==> config.mk <==
export PLATFORM = ihp-sg13g2
export DESIGN_NAME = ipq_fetch_v35
export DESIGN_NICKNAME = d
export VERILOG_FILES = /design/src/rtl/ipq_fetch_v35.sv
export SDC_FILE = /design/constraint.sdc
export NUM_CORES = 1
export LEC_CHECK = 0
export ABC_AREA = 1
export ABC_CLOCK_PERIOD_IN_PS = 2500
export BUFFER_PORTS_ARGS = -buffer_cell sg13g2_buf_4
export CELL_PAD_IN_SITES_DETAIL_PLACEMENT = 2
export CELL_PAD_IN_SITES_GLOBAL_PLACEMENT = 2
export CORE_MARGIN = 20
export CORE_UTILIZATION = 25
export DETAILED_ROUTE_END_ITERATION = 6
export MAX_ROUTING_LAYER = Metal4
export PLACE_DENSITY = 0.66
export SYNTH_ARGS = -nofsm -noshare
export SYNTH_HDL_FRONTEND = slang
export SYNTH_SLANG_ARGS = --single-unit
export TNS_END_PERCENT = 30
==> constraint.sdc <==
create_clock -name clk -period 2.5 [get_ports clk]
set_clock_uncertainty 0.15 [all_clocks]
set_input_delay 0.125 -clock clk [delete_from_list [all_inputs] [get_ports clk]]
set_output_delay 0.125 -clock clk [all_outputs]
set_load 0.005 [all_outputs]
==> src/rtl/ipq_fetch_v35.sv <==
// V35 prefetch queue consumer: serves 1-4 byte fetches from the 8-entry IPQ.
// Owns the queue head pointer and the branch restart strobe.
module ipq_fetch_v35 (
  input  logic        clk,
  input  logic        n_reset,
  input  logic        ce_1,
  input  logic [7:0]  ipq [8],
  input  logic [3:0]  ipq_len,
  output logic [15:0] ipq_head,
  output logic        pfp_set,
  input  logic        fetch_req,
  input  logic [2:0]  fetch_len,
  input  logic        fetch_first,
  output logic [31:0] fetch_data,
  output logic        fetch_valid,
  output logic [15:0] instr_ip,
  input  logic        jump_req,
  input  logic [15:0] jump_addr,
  output logic        implementation_fault
);

  typedef enum logic [1:0] {
    S_IDLE,
    S_WAIT,
    S_JUMP
  } state_e;

  state_e      state_q, state_d;
  logic [2:0]  len_q, len_d;
  logic        first_q, first_d;
  logic        pend_q, pend_d;
  logic [15:0] head_q, head_d;
  logic        pfp_q, pfp_d;
  logic [31:0] data_q, data_d;
  logic        valid_q, valid_d;
  logic [15:0] iip_q, iip_d;
  logic        fault_q, fault_d;

  logic [2:0]  req_len;
  logic        req_first;
  logic        legal;
  logic        avail;
  logic        check;
  logic [31:0] gather;

  // In IDLE the live request is evaluated; otherwise the latched one.
  always_comb begin
    req_len   = (state_q == S_IDLE) ? fetch_len : len_q;
    req_first = (state_q == S_IDLE) ? fetch_first : first_q;
    legal     = (fetch_len != 3'd0) && (fetch_len <= 3'd4);
    avail     = ipq_len >= {1'b0, req_len};
  end

  always_comb begin
    logic [2:0] idx;
    gather = 32'h0;
    for (int i = 0; i < 4; i++) begin
      idx = head_q[2:0] + 3'(i);
      if (3'(i) < req_len)
        gather[8*i +: 8] = ipq[idx];
    end
  end

  always_comb begin
    state_d = state_q;
    len_d   = len_q;
    first_d = first_q;
    pend_d  = pend_q;
    head_d  = head_q;
    pfp_d   = pfp_q;
    data_d  = data_q;
    valid_d = 1'b0;
    iip_d   = iip_q;
    fault_d = fault_q;
    check   = 1'b0;
    if (ce_1) begin
      if (jump_req) begin
        head_d  = jump_addr;
        pfp_d   = 1'b1;
        state_d = S_JUMP;
        if (state_q == S_IDLE && fetch_req) begin
          if (legal) begin
            len_d   = fetch_len;
            first_d = fetch_first;
            pend_d  = 1'b1;
          end else begin
            fault_d = 1'b1;
          end
        end
      end else begin
        unique case (state_q)
          S_IDLE: begin
            if (fetch_req) begin
              if (!legal) begin
                fault_d = 1'b1;
              end else begin
                len_d   = fetch_len;
                first_d = fetch_first;
                pend_d  = 1'b1;
                check   = 1'b1;
              end
            end
          end
          S_WAIT: check = 1'b1;
          S_JUMP: begin
            pfp_d   = 1'b0;
            state_d = pend_q ? S_WAIT : S_IDLE;
          end
          default: state_d = S_IDLE;
        endcase
      end
      if (check) begin
        if (avail) begin
          data_d  = gather;
          head_d  = head_q + {13'h0, req_len};
          valid_d = 1'b1;
          pend_d  = 1'b0;
          state_d = S_IDLE;
          if (req_first)
            iip_d = head_q;
        end else begin
          state_d = S_WAIT;
        end
      end
    end
  end

  always_ff @(posedge clk or negedge n_reset) begin
    if (!n_reset) begin
      state_q <= S_IDLE;
      len_q   <= 3'd0;
      first_q <= 1'b0;
      pend_q  <= 1'b0;
      head_q  <= 16'h0;
      pfp_q   <= 1'b0;
      data_q  <= 32'h0;
      valid_q <= 1'b0;
      iip_q   <= 16'h0;
      fault_q <= 1'b0;
    end else begin
      state_q <= state_d;
      len_q   <= len_d;
      first_q <= first_d;
      pend_q  <= pend_d;
      head_q  <= head_d;
      pfp_q   <= pfp_d;
      data_q  <= data_d;
      valid_q <= valid_d;
      iip_q   <= iip_d;
      fault_q <= fault_d;
    end
  end

  assign ipq_head             = head_q;
  assign pfp_set              = pfp_q;
  assign fetch_data           = data_q;
  assign fetch_valid          = valid_q;
  assign instr_ip             = iip_q;
  assign implementation_fault = fault_q;

endmodule
==> results of run 1 <==
-- power breakdown --
part,total [µW],switching [µW],internal [µW]
registers,2420,201,2220
logic,2190,1190,997
clock network,1410,449,964
-- stage by stage --
step	total power [µW]	TNS, ns	instance area, µm²	util
floorplan	3450	0	9200	-
global placement	4510	0	11800	0.326
detailed placement	4620	0	11800	0.326
CTS	6100	0	13000	0.360
global route	6420	-0.0762	13100	0.361
finish	6020	0	13100	0.361
-- per-layer routing --
metal	vias up	wire length [µm]	GRT usage
Metal1	3029	-	-
Metal2	2846	17800	0.200
Metal3	48	14400	0.128
Metal4	0	229	0
Metal5	-	0	-
-- critical path: stages (launching register included) --
cell and delay, ns:
dfrbpq_1 0.21, nor2_2 0.17, nand2_2 0.07, o21ai_1 0.11, inv_1 0.14, a22oi_1 0.11, a21oi_1 0.08, o21ai_1 0.08
nand2_1 0.09, nor2_1 0.22, nor2_1 0.20, a21oi_1 0.09, dlygate4sd3_1 0.39, a22oi_1 0.05
-- cell type report --
type | instances | area [µm²]
Clock buffer | 17 | 749
Inverter | 76 | 415
Timing Repair Buffer | 273 | 3410
Multi-Input combinational cell | 551 | 4830
Sequential cell | 74 | 3630
Fill cell | 2562 | 23100
Clock inverter | 6 | 32.7
-- state kept, by name (all words and copies together) (netlist names) --
register and count:
fetch_data 32, fetch_valid 1, first_q 1, implementation_fault 1
instr_ip 16, ipq_head 16, len_q 3, pend_q 1
pfp_set 1, state_q 2
-- what timing repair did --
| item | in CTS | in global routing |
|---|---|---|
| endpoints found under the hold margin | 28 | 0 |
| setup endpoints to repair | 0 | 9 |
| hold buffers | 29 | 0 |
| gates resized for setup | 0 | 0 |
| setup buffers | 0 | 2 |
-- cells by family after synthesis --
logic type,Yosys count
and+or+nand+nor,335
AOI/OAI and AO/OA,204
buffers and inverters,121
DFF,74
xor gates and xnor gates,11
muxes,1
-- Yosys cell counts --
master	instances
nand3b_1	1
mux2_1	1
and2_1	17
nand2_2	4
a21o_1	13
a21oi_1	55
nor2_1	54
nor3_2	2
o21ai_1	103
inv_2	1
nand2b_1	14
or2_1	1
nand4_1	4
nand2_1	175
a22oi_1	23
inv_1	75
nor2_2	1
nor3_1	6
a221oi_1	10
buf_1	43
nand3_1	52
buf_2	2
nor2b_1	4
dfrbpq_1	74
xnor2_1	11
-- worst paths after layout --
path                                   endpoint                  from
hold reg to reg            implementation_fault  implementation_fault
setup reg to reg                    ipq_head[2]            state_q[0]
setup / recovery                    ipq_head[2]            state_q[0]
min in group asynchronous           ipq_head[6]               n_reset
hold / removal                      fetch_valid            ipq_len[3]
max in group asynchronous        fetch_data[19]               n_reset
==> flow_metrics.env, run 1 <==
export IMPL_start_util=0.254
export IMPL_setup_violations_final=0
export IMPL_tapCellCount=0
export IMPL_die_h_um=232
export IMPL_first_pass_iters=4
export IMPL_start_kind="flop"
export IMPL_whs_ns=0.0709
export IMPL_end_kind="flop"
export IMPL_gr_usage_all_layers=0.111
export IMPL_tightest_slew_ns=0.460
export IMPL_synth_top_cell_by_area="dfrbpq_1"
export IMPL_arrival_ns=2.32
export IMPL_grt_antenna_before_repair=0
export IMPL_synth_cells=746
export IMPL_powerDensity_nw_per_um2=461
export IMPL_first_iter_violations=218
export IMPL_fanout_violations=1
export IMPL_syn2layout_area_growth_pct=42.0
export IMPL_cp_max_fo=7
export IMPL_place_ws_ns=0.176
export IMPL_clkLatencyLatePin_ns=0.30
export IMPL_n_antenna_cell=0
export IMPL_avgSynthCellArea_um2=12.3
export IMPL_period_minus_slack_ns=2.30
export IMPL_crit_type="reg -> reg"
export IMPL_die_w_um=232
export IMPL_layout_drive_gt1_share=0.188
export IMPL_max_cap_viol_count=0
export IMPL_dp_cells=943
export IMPL_synthXorXnorAreaFrac=0.0174
export IMPL_syn_area_um2=9200
export IMPL_final_common_cell="nand2_1"
export IMPL_synth_mux_area_frac=0.00197
export IMPL_rsz0062_at_grt="true"
export IMPL_tritoncts="built"
export IMPL_rows=50
export IMPL_cts_buffers=17
export IMPL_hpwl_um=27400
export IMPL_portBuffers=159
export IMPL_vias=5923
export IMPL_ys_warnings_count=1
export IMPL_ir_drop_mv=14.9
export IMPL_synth_comb_area_leader="simple AND/OR/NAND/NOR gates"
export IMPL_clkSlewWorstSetupHoldPaths_ns=0.03
export IMPL_layoutNonFillerInstCount=997
export IMPL_syn_num_nets=839
export IMPL_hold_violations=0
export IMPL_core_um2=36200
export IMPL_grt_max_degree=17
export IMPL_wl_per_cell_um=32.6
export IMPL_grt_pass1_vias=6641
export IMPL_ys_seq_area_frac=0.394
export IMPL_timing_slew_headroom=0.816
export IMPL_r2r_cells=13
export IMPL_synthTopCellsByArea="dfrbpq_1, nand2_1, o21ai_1, a21oi_1, nand3_1"
export IMPL_gp_congestion=0.630
export IMPL_drt_wl_total_um=32500
export IMPL_drt_vias_per_instance=5.94
export IMPL_cts_sinks=74
export IMPL_synth_simple_area_share=0.289
export IMPL_hold_depth=5
export IMPL_r2r_slack_ns=0.20
export IMPL_ios=160
export IMPL_fmax_ghz=0.435
export IMPL_grt_pass1_wl_um=49000
export IMPL_setup_slack_ns=0.199
export IMPL_ys_types=25
export IMPL_slew_viol_final=0
export IMPL_status="finished, violations left"
export IMPL_cts_htree_levels=4
export IMPL_violations="max-fanout violations"
export IMPL_grt_overflow_total=0
export IMPL_synth_compound_area_frac=0.217
export IMPL_cts_root_buf="buf_8"
export IMPL_drc_errors=0
export IMPL_synth_top_area_share=0.394
export IMPL_final_nets=1086
export IMPL_clockBufferDepth=2
export IMPL_p_leak_uw=1.51
export IMPL_period_share=0.921
export IMPL_worst_ep_required_time_ns=2.52
export IMPL_ys_ff_latch=74
export IMPL_antenna_left=0
export IMPL_die_area_um2=53700
export IMPL_final_cell_mix="nand2_1, buf_4, o21ai_1"
export IMPL_hold_class="in -> reg"
No activity file was read; power rests on OpenSTA's default activity.
==> run 2, diff against run 1 <==
Settings changed: ABC_CLOCK_PERIOD_IN_PS 2500 to 1900, GPL_TIMING_DRIVEN from default to 0, PLACE_DENSITY 0.66 to 0.69.
Clock period 2.5 ns to 1.9 ns, I/O delays scaled along.
==> run 2 against run 1 <==
Effect of this change:
- the flow finishes with violations (max-fanout violations, negative setup slack)
- critical path depth up 4
- final area rose by 7.2%
- cell count up 5.6%
- non-clock buffer count rose by 56
- maximum frequency is 4.3% higher
==> flow_metrics.env, run 2 (same netlist as run 1, synthesis figures left out) <==
export IMPL_status="finished, violations left"
export IMPL_violations="max-fanout violations, negative setup slack"
export IMPL_cts_htree_levels=4
export IMPL_antenna_left=0
export IMPL_fmax_ghz=0.453
export IMPL_core_um2=36200
export IMPL_powerDensity_nw_per_um2=593
export IMPL_max_cap_viol_count=0
export IMPL_n_antenna_cell=0
export IMPL_period_share=1.16
export IMPL_nFillCells=2527
export IMPL_start_util=0.254
export IMPL_wl_per_cell_um=35.9
export IMPL_tightest_slew_ns=0.427
export IMPL_final_common_cell="buf_4"
export IMPL_setup_slack_ns=-0.308
export IMPL_hold_class="in -> reg"
export IMPL_cts_sinks=74
export IMPL_first_pass_iters=4
export IMPL_place_ws_ns=-1.29
export IMPL_arrival_ns=2.23
export IMPL_gr_usage_all_layers=0.127
export IMPL_grt_antenna_before_repair=0
export IMPL_seq_area_um2=3630
export IMPL_crit_type="reg -> reg"
export IMPL_drt_vias_per_instance=5.88
export IMPL_grt_overflow_total=0
export IMPL_setup_violations_final=9
export IMPL_worst_ep_required_time_ns=1.93
export IMPL_layout_drive_gt1_share=0.254
export IMPL_clkLatencyLatePin_ns=0.31
export IMPL_tritoncts="built"
export IMPL_start_kind="flop"
export IMPL_grt_pass1_wl_um=54500
export IMPL_fanout_violations=1
export IMPL_first_iter_violations=250
export IMPL_period_minus_slack_ns=2.21
export IMPL_hold_violations=0
export IMPL_die_h_um=232
export IMPL_ir_drop_mv=17.0
export IMPL_cp_top_family="simple AND/OR/NAND/NOR gates"
export IMPL_crit_chain="nor2_2 > buf_2 > nand2b_1 > nand3_1 > o21ai_1 > nand2_2 > nand2_2 > nand4_1 > nor3_2 > nand4_1 > buf_2 > nor3_2 > buf_1 > inv_2 > nand2_2 > nand3_1 > a22oi_1"
export IMPL_tapCellCount=0
export IMPL_cpMostUsedCell="nand2_2"
export IMPL_slew_viol_final=0
export IMPL_clockBufferDepth=2
export IMPL_gp_congestion=0.639
export IMPL_whs_ns=0.0583
export IMPL_max_stage_delay_ns=0.21
export IMPL_syn2layout_area_growth_pct=52.1
export IMPL_hpwl_um=30600
export IMPL_largest_reg_flops=32
export IMPL_vias=6196
export IMPL_cp_max_fo=5
export IMPL_die_area_um2=53700
export IMPL_grt_max_degree=17
export IMPL_portBuffers=159
export IMPL_timing_slew_headroom=0.830
export IMPL_final_nets=1142
export IMPL_multi_input_area_um2=4940
export IMPL_clkSlewWorstSetupHoldPaths_ns=0.03
export IMPL_rsz0062_at_grt="true"
export IMPL_ios=160
export IMPL_p_leak_uw=1.47
export IMPL_drt_wl_total_um=37800
export IMPL_cpMaxStageDelayCell="dfrbpq_2"
export IMPL_final_cell_mix="buf_4, nand2_1, o21ai_1"
export IMPL_rows=50
export IMPL_cts_root_buf="buf_8"
export IMPL_cts_buffers=17
export IMPL_timing_critical_path_buf_inv=4
export IMPL_grt_pass1_vias=6955
export IMPL_drc_errors=0
export IMPL_end_kind="flop"
export IMPL_die_w_um=232
[run 2: what timing repair did]
action,in CTS,in global routing
gates resized for setup,42,76
setup buffers,32,11
endpoints found under the setup margin,66,64
pin swaps,12,20
endpoints found under the hold margin,26,0
hold buffers,25,0
[run 2: worst paths after layout]
check	cells after the start	to	slack (ns)	from
max in group asynchronous	5	fetch_data[24]	0.54	n_reset
min in group asynchronous	3	ipq_head[9]	0.39	n_reset
setup / recovery	17	ipq_head[13]	-0.31	state_q[0]
hold reg to reg	2	instr_ip[10]	0.14	instr_ip[10]
hold / removal	5	fetch_data[15]	0.06	ipq[55]
setup reg to reg	17	ipq_head[13]	-0.31	state_q[0]
[run 2: power breakdown]
group | total (µW) | switching (µW) | internal, µW
registers | 3160 | 237 | 2920
clock network | 1870 | 602 | 1270
logic | 3270 | 1770 | 1500
[run 2: final cells by class]
class | instances | area share
buffer | 45 | 0.0325
clock buffer | 17 | 0.0535
clock inverter | 6 | 0.00233
inverter | 76 | 0.0309
multi-input combinational | 551 | 0.353
sequential | 74 | 0.259
timing repair buffer | 284 | 0.269
[run 2: per-layer routing]
layer	vias to the layer above	wire length [µm]	track usage
Metal2	2997	20200	0.224
Metal3	60	17000	0.149
Metal5	-	0	-
Metal4	0	627	0.00299
Metal1	3139	-	-
[run 2: worst reg2reg max path: cells and delay by family (launching register included)]
kind | cells | stage delay [ns]
and+or+nand+nor | 11 | 1.06
buffers and inverters | 4 | 0.40
AOI/OAI and AO/OA | 2 | 0.27
DFF | 1 | 0.21
[run 2: stage by stage]
step | total power, µW | util | std cells | area, µm² | setup TNS, ns
2_1_floorplan | 4530 | - | 746 | 9200 | -0.0407
4_1_cts | 8220 | 0.373 | 1042 | 13500 | -7.32
3_5_place_dp | 6180 | 0.329 | 962 | 11900 | -67.77
6_report | 8300 | 0.387 | 1053 | 14000 | -1.60
3_3_place_gp | 6000 | 0.318 | 905 | 11500 | -47.73
5_1_grt | 8800 | 0.387 | 1053 | 14000 | -9.64
==> run 3, diff against run 2 <==
Settings changed: RECOVER_POWER from default to 50.
==> run 3 against run 2 <==
Effect of this change:
- critical endpoint unchanged
- clock power about the same
- the run still ends with max-fanout violations, negative setup slack unresolved
- die area unchanged
- flip-flop and latch count unchanged
- count of clock-buffer cells in the layout unchanged
- cell count unchanged
- critical path depth unchanged
- maximum frequency increased by 0.21%
- global-route usage unchanged
==> flow_metrics.env, run 3 (same netlist as run 1, synthesis figures left out) <==
export IMPL_fmax_ghz=0.454
export IMPL_cts_sinks=74
export IMPL_final_common_cell="nand2_1"
export IMPL_tritoncts="built"
export IMPL_tapCellCount=0
export IMPL_largest_reg_flops=32
export IMPL_end_kind="flop"
export IMPL_hold_class="in -> reg"
export IMPL_wl_metal3_um=17000
export IMPL_vias=6177
export IMPL_arrival_ns=2.23
export IMPL_die_w_um=232
export IMPL_first_iter_violations=276
export IMPL_cp_top_family="simple AND/OR/NAND/NOR gates"
export IMPL_grt_pass1_vias=6955
export IMPL_crit_chain="nor2_2 > buf_2 > nand2b_1 > nand3_1 > o21ai_1 > nand2_2 > nand2_2 > nand4_1 > nor3_2 > nand4_1 > buf_2 > nor3_2 > buf_1 > inv_2 > nand2_2 > nand3_1 > a22oi_1"
export IMPL_slew_viol_final=0
export IMPL_max_stage_delay_ns=0.21
export IMPL_rows=50
export IMPL_gr_usage_all_layers=0.127
export IMPL_timing_slew_headroom=0.825
export IMPL_metal4_length_um=816
export IMPL_cpMaxStageDelayCell="dfrbpq_2"
export IMPL_hold_violations=0
export IMPL_rsz0062_at_grt="true"
export IMPL_status="finished, violations left"
export IMPL_crit_type="reg -> reg"
export IMPL_core_um2=36200
export IMPL_final_nets=1142
export IMPL_start_kind="flop"
export IMPL_tightest_slew_ns=0.438
export IMPL_final_cell_mix="nand2_1, buf_4, o21ai_1"
export IMPL_cts_buffers=17
export IMPL_die_area_um2=53700
export IMPL_rr_startpoint="state_q[0]"
export IMPL_clkLatencyLatePin_ns=0.31
export IMPL_powerDensity_nw_per_um2=585
export IMPL_cp_max_fo=5
export IMPL_first_pass_iters=4
export IMPL_post_dp_cell_area_um2=11900
export IMPL_period_minus_slack_ns=2.20
export IMPL_wl_metal2_um=20100
export IMPL_gp_congestion=0.639
export IMPL_hold_start="ipq[37]"
export IMPL_setup_violations_final=9
export IMPL_portBuffers=159
export IMPL_cpMostUsedCell="nand2_2"
export IMPL_grt_max_degree=17
export IMPL_place_ws_ns=-1.29
export IMPL_syn2layout_area_growth_pct=51.4
export IMPL_fin_area_um2=13900
export IMPL_cts_root_buf="buf_8"
export IMPL_timing_critical_path_buf_inv=4
export IMPL_period_share=1.16
export IMPL_setup_slack_ns=-0.303
export IMPL_drt_vias_per_instance=5.87
export IMPL_clkSlewWorstSetupHoldPaths_ns=0.03
export IMPL_fanout_violations=1
export IMPL_wl_per_cell_um=35.9
export IMPL_cts_htree_levels=4
export IMPL_grt_pass1_wl_um=54500
export IMPL_n_antenna_cell=0
export IMPL_clockBufferDepth=2
export IMPL_worst_ep_required_time_ns=1.93
export IMPL_layout_drive_gt1_share=0.198
export IMPL_antenna_left=0
export IMPL_max_cap_viol_count=0
export IMPL_drc_errors=0
export IMPL_setup_worst_path_start="state_q[0]"
export IMPL_ir_drop_mv=17.0
export IMPL_drt_wl_total_um=37800
export IMPL_grt_antenna_before_repair=0
export IMPL_power_uw=8150
export IMPL_start_util=0.254
export IMPL_die_h_um=232
export IMPL_ios=160
export IMPL_grt_overflow_total=0
export IMPL_hpwl_um=30600
export IMPL_violations="max-fanout violations, negative setup slack"
export IMPL_p_leak_uw=1.46
-- run 3: through the flow --
stage               hold slack, ns  cells  utilization  TNS [ns]
global route                0.0908   1053        0.385     -9.61
finish                      0.0605   1053        0.385     -1.59
global placement             0.117    905        0.318    -47.73
floorplan                   0.0420    746            -   -0.0407
CTS                         0.0326   1042        0.373     -7.32
detailed placement           0.126    962        0.329    -67.77
-- run 3: final cells by class --
cell class,instances,area [µm²]
fillers,2534,22300
multi-input cells,551,4940
repair buffers,284,3700
flip-flops and latches,74,3630
clock buffers,17,749
plain buffers,45,455
inverters,76,432
clock inverters,6,32.7
-- run 3: final timing paths --
kind / depth (start not counted) / to / slack, ns
hold / removal: 7 / fetch_data[13] / 0.06
setup / recovery: 17 / ipq_head[13] / -0.30
max in group asynchronous: 5 / fetch_data[24] / 0.49
min in group asynchronous: 3 / ipq_head[9] / 0.44
setup reg to reg: 17 / ipq_head[13] / -0.30
hold reg to reg: 2 / instr_ip[10] / 0.13
-- run 3: tightest hold or removal path, stage by stage --
cell	delay, ns
buf_4	0.06
nor2_1	0.05
a21oi_1	0.05
nand2_1	0.04
nand3_1	0.07
nand3_1	0.05
o21ai_1	0.05
-- run 3: power by group --
group          switching (µW)  total (µW)  internal (µW)
Sequential                193        3110           2920
Clock                     600        1870           1270
Combinational            1770        3170           1390
Total                    2570        8150           5580
-- run 3: repair_timing --
action / in CTS / in global routing
hold endpoints to repair: 26 / 0
setup endpoints to repair: 66 / 64
hold buffers: 25 / 0
setup buffers: 32 / 11
resized for setup: 42 / 76
pin swaps: 12 / 20
-- run 3: metal layers --
layer,share of wire,GRT usage,up-vias
Metal4,0.022,0.00299,0
Metal3,0.45,0.149,64
Metal2,0.53,0.224,2973
Metal1,-,-,3140
Metal5,0,-,-
